$ cat src/rtl/pp_buf_drain.sv
// Reader side of a two-bank ping-pong buffer: drains each full bank of a sync
// dual-port RAM onto a valid/ready byte stream and hands the bank back via r_done.
module pp_buf_drain #(
    parameter int DATA_W = 8,
    parameter int ADDR_W = 4,
    parameter int DEPTH  = 2
) (
    input  logic              clk,
    input  logic              rst,
    input  logic [1:0]        status_vld,
    input  logic [DATA_W-1:0] r_data,
    output logic              r_en,
    output logic [ADDR_W-1:0] r_addr,
    output logic [DATA_W-1:0] dout,
    output logic              dout_vld,
    input  logic              dout_rdy,
    output logic [1:0]        r_done,
    output logic              busy,
    output logic              error
);
    localparam int CNT_W = (DEPTH > 1) ? $clog2(DEPTH) : 1;

    localparam logic [2:0] S_IDLE  = 3'd0;
    localparam logic [2:0] S_FETCH = 3'd1;
    localparam logic [2:0] S_CAPT  = 3'd2;
    localparam logic [2:0] S_HOLD  = 3'd3;
    localparam logic [2:0] S_DONE  = 3'd4;

    logic [2:0]        state_q, state_d;
    logic              cur_bank_q, cur_bank_d;
    logic              next_bank_q, next_bank_d;
    logic [CNT_W-1:0]  word_cnt_q, word_cnt_d;
    logic [1:0]        clr_wait_q, clr_wait_d;
    logic [DATA_W-1:0] dout_q, dout_d;
    logic              dout_vld_q, dout_vld_d;
    logic              err_q, err_d;
    logic              err_seen_q, err_seen_d;
    logic [1:0]        status_prev_q;

    logic [1:0]        eligible;
    logic              in_drain;
    logic              viol;
    logic [ADDR_W-1:0] addr;

    assign eligible = status_vld & ~clr_wait_q;
    assign in_drain = (state_q == S_FETCH) || (state_q == S_CAPT) || (state_q == S_HOLD);
    // Writer pulling the bank we are draining is flagged once per drain only.
    assign viol     = in_drain && !status_vld[cur_bank_q] && !err_seen_q;
    assign addr     = (cur_bank_q ? ADDR_W'(DEPTH) : '0) + ADDR_W'(word_cnt_q);

    always_comb begin
        state_d     = state_q;
        cur_bank_d  = cur_bank_q;
        next_bank_d = next_bank_q;
        word_cnt_d  = word_cnt_q;
        dout_d      = dout_q;
        dout_vld_d  = dout_vld_q;
        err_seen_d  = err_seen_q | viol;
        err_d       = viol || (status_vld == 2'b11 && status_prev_q == 2'b00);
        // A bank stays masked after its drain until the writer is seen to let go.
        clr_wait_d  = clr_wait_q & status_vld;

        case (state_q)
            S_IDLE: begin
                if (eligible[next_bank_q] || eligible[~next_bank_q]) begin
                    cur_bank_d = eligible[next_bank_q] ? next_bank_q : ~next_bank_q;
                    word_cnt_d = '0;
                    err_seen_d = 1'b0;
                    state_d    = S_FETCH;
                end
            end
            S_FETCH: state_d = S_CAPT;
            S_CAPT: begin
                dout_d     = r_data;
                dout_vld_d = 1'b1;
                state_d    = S_HOLD;
            end
            S_HOLD: begin
                if (dout_rdy) begin
                    dout_vld_d = 1'b0;
                    if (word_cnt_q == CNT_W'(DEPTH - 1)) begin
                        state_d = S_DONE;
                    end else begin
                        word_cnt_d = word_cnt_q + 1'b1;
                        state_d    = S_FETCH;
                    end
                end
            end
            S_DONE: begin
                clr_wait_d[cur_bank_q] = 1'b1;
                next_bank_d            = ~cur_bank_q;
                state_d                = S_IDLE;
            end
            default: state_d = S_IDLE;
        endcase
    end

    always_ff @(posedge clk or posedge rst) begin
        if (rst) begin
            state_q       <= S_IDLE;
            cur_bank_q    <= 1'b0;
            next_bank_q   <= 1'b0;
            word_cnt_q    <= '0;
            clr_wait_q    <= 2'b00;
            dout_q        <= '0;
            dout_vld_q    <= 1'b0;
            err_q         <= 1'b0;
            err_seen_q    <= 1'b0;
            status_prev_q <= 2'b00;
        end else begin
            state_q       <= state_d;
            cur_bank_q    <= cur_bank_d;
            next_bank_q   <= next_bank_d;
            word_cnt_q    <= word_cnt_d;
            clr_wait_q    <= clr_wait_d;
            dout_q        <= dout_d;
            dout_vld_q    <= dout_vld_d;
            err_q         <= err_d;
            err_seen_q    <= err_seen_d;
            status_prev_q <= status_vld;
        end
    end

    assign r_en     = (state_q == S_FETCH);
    assign r_addr   = r_en ? addr : '0;
    assign dout     = dout_q;
    assign dout_vld = dout_vld_q;
    assign r_done   = (state_q == S_DONE) ? (cur_bank_q ? 2'b10 : 2'b01) : 2'b00;
    assign busy     = (state_q != S_IDLE);
    assign error    = err_q;

endmodule

$ cat config.mk
export PLATFORM = asap7
export DESIGN_NAME = pp_buf_drain
export DESIGN_NICKNAME = d
export VERILOG_FILES = /design/src/rtl/pp_buf_drain.sv
export SDC_FILE = /design/constraint.sdc
export NUM_CORES = 1
export LEC_CHECK = 0
export BUFFER_PORTS_ARGS = -buffer_cell BUFx4_ASAP7_75t_R
export CORE_MARGIN = 1
export CORE_UTILIZATION = 30
export CORNER = TC
export CTS_BUF_LIST = BUFx8_ASAP7_75t_R
export DETAILED_ROUTE_END_ITERATION = 16
export HOLD_SLACK_MARGIN = 10.0
export PLACE_DENSITY = 0.61
export SLEW_MARGIN = 10
export SYNTH_ARGS = -nofsm -noshare
export SYNTH_HDL_FRONTEND = slang
export SYNTH_SLANG_ARGS = --single-unit
$ cat constraint.sdc
# times in ps, capacitances in fF
create_clock -name clk -period 240 [get_ports clk]
set_clock_uncertainty 5 [all_clocks]
set_input_delay 24 -clock clk [delete_from_list [all_inputs] [get_ports clk]]
set_output_delay 24 -clock clk [all_outputs]
set_load 0.5 [all_outputs]
==> results of run 1 <==
[state kept, by name (all words and copies together) (netlist names), 2 cells and up]
signal,count
status_prev_q,2
clr_wait_q,2
state_q,3
dout,8
[kinds of logic (layout without fill, tap and decap cells)]
group | Yosys count | after routing | synth area share, %
flip-flops | 21 | 21 | 48.7
AND/OR/NAND/NOR | 29 | 29 | 18.7
AO/OA/AOI/OAI | 22 | 22 | 16.4
buffers and inverters | 40 | 80 | 15.6
other | 2 | 23 | 0.535
[cells in the final DEF (no fill, tap or decap), types with 2 or more instances in the layout]
cell	count
AND2x2	2
AND3x1	4
AND4x1	6
AND4x2	6
AO21x1	2
AO21x2	3
AOI21x1	9
BUFx2	5
BUFx3	13
BUFx4	23
BUFx4f	5
BUFx8	3
DFFASRHQNx1	21
INVx1	27
INVx2	2
NAND2x1	2
NOR2x1	2
OA21x2	2
OA31x2	2
OR3x1	3
TIEHIx1	21
TIELOx1	2
[critical path: stages, from the launching register on]
cell,delay (ps)
DFFASRHQNx1,76
INVx5,13
OR3x1,40
NOR2x1,15
BUFx4f,19
[per-stage QoR]
stage / util (%) / instances / power [mW] / TNS (ps) / hold WS, ps
floorplan: - / 135 / 0.392 / 0 / 8.62
global placement: 39.4 / 213 / 0.454 / 0 / 36.0
global route: 42.5 / 229 / 0.577 / -8.17 / 22.5
finish: 42.5 / 229 / 0.556 / 0 / 21.0
CTS: 42.4 / 229 / 0.558 / 0 / 21.6
detailed placement: 39.4 / 213 / 0.457 / 0 / 36.2
[layout make-up]
class,count,share of cell area [%]
flip-flops and latches,21,35.0
clock inverters,1,0.192
clock buffers,3,2.31
tie cells,23,4.43
well taps,54,6.93
inverters,30,6.29
repair buffers,46,19.5
multi-input cells,51,25.3
[path summary, 6_finish.rpt]
kind	startpoint	to	cells past startpoint
min in group clk	status_vld[0]	status_prev_q[0]	3
worst max-delay path	state_q[2]	r_addr[0]	4
worst max register to register	state_q[1]	dout[1]	3
worst min-delay path	rst	clr_wait_q[0]	2
max in group asynchronous	rst	status_prev_q[1]	2
worst min register to register	dout_vld	dout_vld	1
[routing by layer]
metal	vias to the layer above	wire (um)	global-route usage, %	share of wire [%]
M7	-	0	0	0
M6	0	0	0	0
M5	0	20	2.55	6.7
M4	22	17	1.41	5.7
M3	53	147	9.11	49
M2	635	114	8.82	38
M1	461	-	-	-
[power by group through the flow]
stage	Sequential, mW	Combinational [mW]	Clock [mW]
CTS	0.196	0.285	0.0778
global route	0.199	0.297	0.0801
detailed placement	0.207	0.250	0
finish	0.196	0.284	0.0764
floorplan	0.189	0.203	0
global placement	0.206	0.248	0
[Yosys cell counts (all sizes together)]
master      n  area [um2]
OA31        2       0.437
NAND3       1       0.160
AO22        1       0.131
AND2        2       0.175
OAI22       1       0.146
AO21        5       0.481
OR3         3       0.262
TIEHI       1      0.0437
AOI21       9        1.05
NOR2        3       0.321
AND5        1       0.117
TIELO       1      0.0437
INV        30        1.41
NAND2       2       0.175
AND4       12        1.30
AND3        5       0.554
OA21        2       0.204
BUF        10        1.14
OAI21       1       0.117
OA211       1       0.117
DFFASRHQN  21        7.96
[repair_timing]
| item | in CTS | in global routing |
|---|---|---|
| endpoints found under the hold margin | 5 | 0 |
| setup buffers | 7 | 0 |
| resized for setup | 5 | 2 |
| hold buffers | 5 | 0 |
| endpoints found under the setup margin | 6 | 4 |
| pin swaps | 3 | 2 |
==> summary.txt, run 1 <==
Outcome
  • Status: completed

Placement
  • DP HPWL: 232 um
  • Placed inst area: 21.1 um2
  • Pre-CTS setup slack: 15.6 ps
  • PortBufs: 28
  • Gpl congestion: 0.498

Global route
  • Largest net degree at the start of global routing: 22
  • Vias in the first global route: 1168
  • All-Layer GR Usage: 4.48%
  • Gr ovfl total: 0
  • First-pass GRT wire length: 492 um

Clock network
  • Clock transition at path regs: 16 ps
  • CTS Root Cell: BUFx8
  • CTS tree: built
  • Clock Path Buffers: 2
  • H-tree lvl count: 1
  • Cts bufs inserted: 3
  • Clock Sinks: 21
  • Clock Latency Late Sink: 45 ps

Cells and area
  • Layout area overhead: 39.1%
  • Final instance area: 22.7 um2
  • Final net count: 189
  • Register area: 7.96 um2
  • Antenna diodes: 0
  • Fill count: 274
  • Multi-input logic area: 5.76 um2
  • Layout cell share with drive strength beyond 1: 40.6%

Floorplanning
  • Starting density of the core: 30.5%
  • I/O pin count: 31
  • Die height: 9.38 um
  • Total Die Area: 88.0 um2
  • Die width: 9.38 um
  • FP Rows: 27
  • Area of the core: 53.5 um2

STA
  • Final Max Tran Viols: 0
  • Fin. Hold Viols: 0
  • Final worst slack: 2.60 ps
  • Min cycle time layout: 237 ps
  • Worst slew pin tran: 176 ps
  • Final worst path period share: 98.9%
  • Slew Limit Headroom: 45.0%
  • Highest Clock Rate: 4210 MHz
  • Setup-failing EPs final: 0
  • RSZ-0062 raised after global routing: true

Pwr
  • Worst VDD drop: 6.04 mV
  • Pint: 363 uW
  • Clock network power share: 13.7%
  • Net Switching: 194 uW
  • Leakage dissipation: 16.5 nW
  • Sequential share of power: 35.2%
  • Pwr/cell area: 24500 nW/um2
  • Gate power share: 51.0%
  • Switching share of total power: 34.8%

Setup path
  • R2R Setup Slk: 14 ps
  • Data required time at the worst endpoint: 211 ps
  • CP Max Fanout: 4
  • CP endpoint kind: primary output
  • CP startpoint kind: flip-flop
  • Worst EP arrival: 208 ps
  • Path type of the worst setup path: reg2out

Yosys
  • Synth Warn #: 1
  • Flops & latches, synth: 21
  • Avg Inst Size Synth: 0.143 um2
  • Seq/Total Area, Yosys: 48.7%
  • Syn Inst Count: 114
  • Synth unique cells: 30
  • Cell Area, Synth: 16.3 um2

Drt
  • Total wire length: 300 um
  • Starting DRC count in detailed routing: 1
  • Total number of vias: 1171
  • Final ANT Viol Nets: 0
  • Drt wl/cell: 1.31 um
  • Drt drc: 0
  • 1st-pass router iterations: 2
  • Vias per inst: 5.11

Hold path
  • Worst min-delay path category: in2async

Flow run
  • Max-Cap Viols: 0
No activity file was read; power rests on OpenSTA's default activity.
==> run 2, diff against run 1 <==
Settings changed: CELL_PAD_IN_SITES_DETAIL_PLACEMENT from default to 0, CELL_PAD_IN_SITES_GLOBAL_PLACEMENT from default to 1, PLACE_DENSITY 0.61 to default, PLACE_DENSITY_LB_ADDON from default to 0.1.
Clock period 240 ps to 255 ps, I/O delays scaled along.
==> run 2 against run 1 <==
Clock power is 6.2% lower. First-iteration DRC count grew to 15 times the previous value. Setup slack better by 2.5 ps. Via count is 1.3% higher. Sequential share of layout area is 0.067 points lower. Sequential power is 7% lower. Combinational power is 4% lower.
==> summary.txt, run 2 (same netlist as run 1, synthesis figures left out) <==
Cells and area
  • Final net count: 190 (was 189)
  • Non-filler cells, final: 230 (was 229)
  • Max FFs per register: 8 (unchanged)
  • Layout cell share with drive strength beyond 1: 39.8% (was 40.6%)
  • Leading cell types in the layout, fill and taps excluded: INVx1 (28), BUFx4 (28), DFFASRHQNx1 (21), TIEHIx1 (21), BUFx3 (13) (was INVx1 (27), BUFx4 (23), DFFASRHQNx1 (21), TIEHIx1 (21), BUFx3 (13))
  • Antenna diodes: 0 (unchanged)
  • Fill count: 307 (was 274)
  • Multi-input logic area: 5.74 um2 (was 5.76 um2)
  • Layout area overhead: 39.3% (was 39.1%)
  • Register area: 7.96 um2 (unchanged)

STA
  • Highest Clock Rate: 4000 MHz
  • Slew Limit Headroom: 43.8% (was 45.0%)
  • Final Max Tran Viols: 0 (unchanged)
  • Final worst slack: 5.13 ps (was 2.60 ps)
  • Fin. Hold Viols: 0 (unchanged)
  • Worst slew pin tran: 180 ps (was 176 ps)
  • Setup-failing EPs final: 0 (unchanged)
  • Min cycle time layout: 250 ps
  • Final worst path period share: 98.0%

Drt
  • 1st-pass router iterations: 3 (was 2)
  • Total wire length: 323 um (was 300 um)
  • Total number of vias: 1186 (was 1171)
  • Final ANT Viol Nets: 0 (unchanged)
  • Drt wl/cell: 1.40 um (was 1.31 um)
  • Starting DRC count in detailed routing: 15 (was 1)
  • Drt drc: 0 (unchanged)
  • Vias per inst: 5.16 (was 5.11)

Clock network
  • Clock Latency Late Sink: 45 ps (about the same)
  • Clock Path Buffers: 2 (unchanged)
  • Clock transition at path regs: 16 ps (about the same)
  • CTS tree: built (unchanged)
  • Clock Sinks: 21 (unchanged)
  • H-tree lvl count: 1 (unchanged)
  • Cts bufs inserted: 3 (unchanged)
  • CTS Root Cell: BUFx8 (unchanged)

Placement
  • DP HPWL: 232 um (about the same)
  • PortBufs: 28 (unchanged)
  • Placed insts: 210 (was 213)
  • Gpl congestion: 0.497 (was 0.498)
  • Pre-CTS setup slack: 33.7 ps (was 15.6 ps)

Setup path
  • CP startpoint kind: flip-flop (unchanged)
  • CP Max Fanout: 6 (was 4)
  • CP endpoint kind: primary output (unchanged)
  • Worst EP arrival: 219 ps (was 208 ps)
  • Data required time at the worst endpoint: 225 ps (was 211 ps)
  • Path type of the worst setup path: reg2out (unchanged)

Global route
  • Grt M4 use: 2.02% (was 1.41%)
  • Largest net degree at the start of global routing: 22 (unchanged)
  • Busiest grt layer: M2 (was M3)
  • All-Layer GR Usage: 4.81% (was 4.48%)
  • Vias in the first global route: 1171 (was 1168)
  • M2 usage: 10.8% (was 8.82%)
  • GR Util M3: 8.50% (was 9.11%)
  • Gr ovfl total: 0 (unchanged)
  • First-pass GRT wire length: 534 um (was 492 um)

Floorplanning
  • Die width: 9.38 um (unchanged)
  • Starting density of the core: 30.5% (unchanged)
  • Area of the core: 53.5 um2 (unchanged)
  • FP Rows: 27 (unchanged)
  • Total Die Area: 88.0 um2 (unchanged)
  • I/O pin count: 31 (unchanged)
  • Die height: 9.38 um (unchanged)

Pwr
  • Leakage dissipation: 16.4 nW (was 16.5 nW)
  • Worst VDD drop: 4.90 mV (was 6.04 mV)
  • Pwr/cell area: 23300 nW/um2 (was 24500 nW/um2)

Outcome
  • Status: completed (unchanged)

Hold path
  • Worst min-delay path category: in2reg (was in2async)

Flow run
  • Max-Cap Viols: 0 (unchanged)
[run 2: changes by cell type in the layout (fill, tap and decap cells not counted), sizes merged]
cell / previous run / this run
BUF: 49 / 50
[run 2: through the flow]
| stage | setup TNS (ps) | instance area, um2 | hold WS, ps | utilization [%] | power (mW) |
|---|---|---|---|---|---|
| floorplan | 0 | 17.3 | 10.1 | - | 0.369 |
| global placement | 0 | 20.8 | 37.6 | 38.9 | 0.421 |
| detailed placement | 0 | 20.8 | 37.7 | 38.9 | 0.422 |
| CTS | 0 | 22.2 | 23.0 | 41.5 | 0.511 |
| global route | -1.19 | 22.8 | 23.9 | 42.5 | 0.553 |
| finish | 0 | 22.8 | 22.9 | 42.5 | 0.530 |
[run 2: final timing paths]
path                                    start               end  slack (ps)  depth (start not counted)
worst max-delay path               state_q[1]         r_addr[1]           5                          4
worst min-delay path            status_vld[0]  status_prev_q[0]          23                          3
worst max register to register     state_q[1]           dout[6]           9                          4
worst min register to register       dout_vld          dout_vld          52                          1
max in group asynchronous                 rst           dout[5]         189                          2
min in group asynchronous                 rst           dout[0]          25                          2
[run 2: per-layer routing]
metal	vias to the layer above	wire length, um
M1	463	-
M2	646	135
M3	53	145
M4	24	20
M5	0	21
M6	0	0
M7	-	0
[run 2: where the power goes]
| group | internal [mW] | leakage [nW] | switching, mW |
|---|---|---|---|
| sequential | 0.150 | 3.76 | 0.0337 |
| clock | 0.0408 | 0.742 | 0.0309 |
| combinational | 0.157 | 11.9 | 0.118 |
[run 2: critical path, stage by stage, from the launching register on]
cell,delay (ps)
DFFASRHQNx1,81
INVx3,13
OR3x1,40
NOR2x1,15
BUFx4,24
[run 2: repair_timing]
action | 4_1_cts | 5_1_grt
hold buffers | 5 | 0
cloned | 0 | 0
setup buffers | 5 | 6
resized for setup | 1 | 2
pin swaps | 0 | 2
endpoints found under the setup margin | 4 | 4
endpoints found under the hold margin | 3 | 0
[run 2: layout make-up]
class,count,area share (%)
clock buffers,3,2.30
clock inverters,1,0.192
multi-input cells,51,25.2
inverters,30,6.21
well taps,54,6.91
tie cells,23,4.42
flip-flops and latches,21,35.0
repair buffers,47,19.8
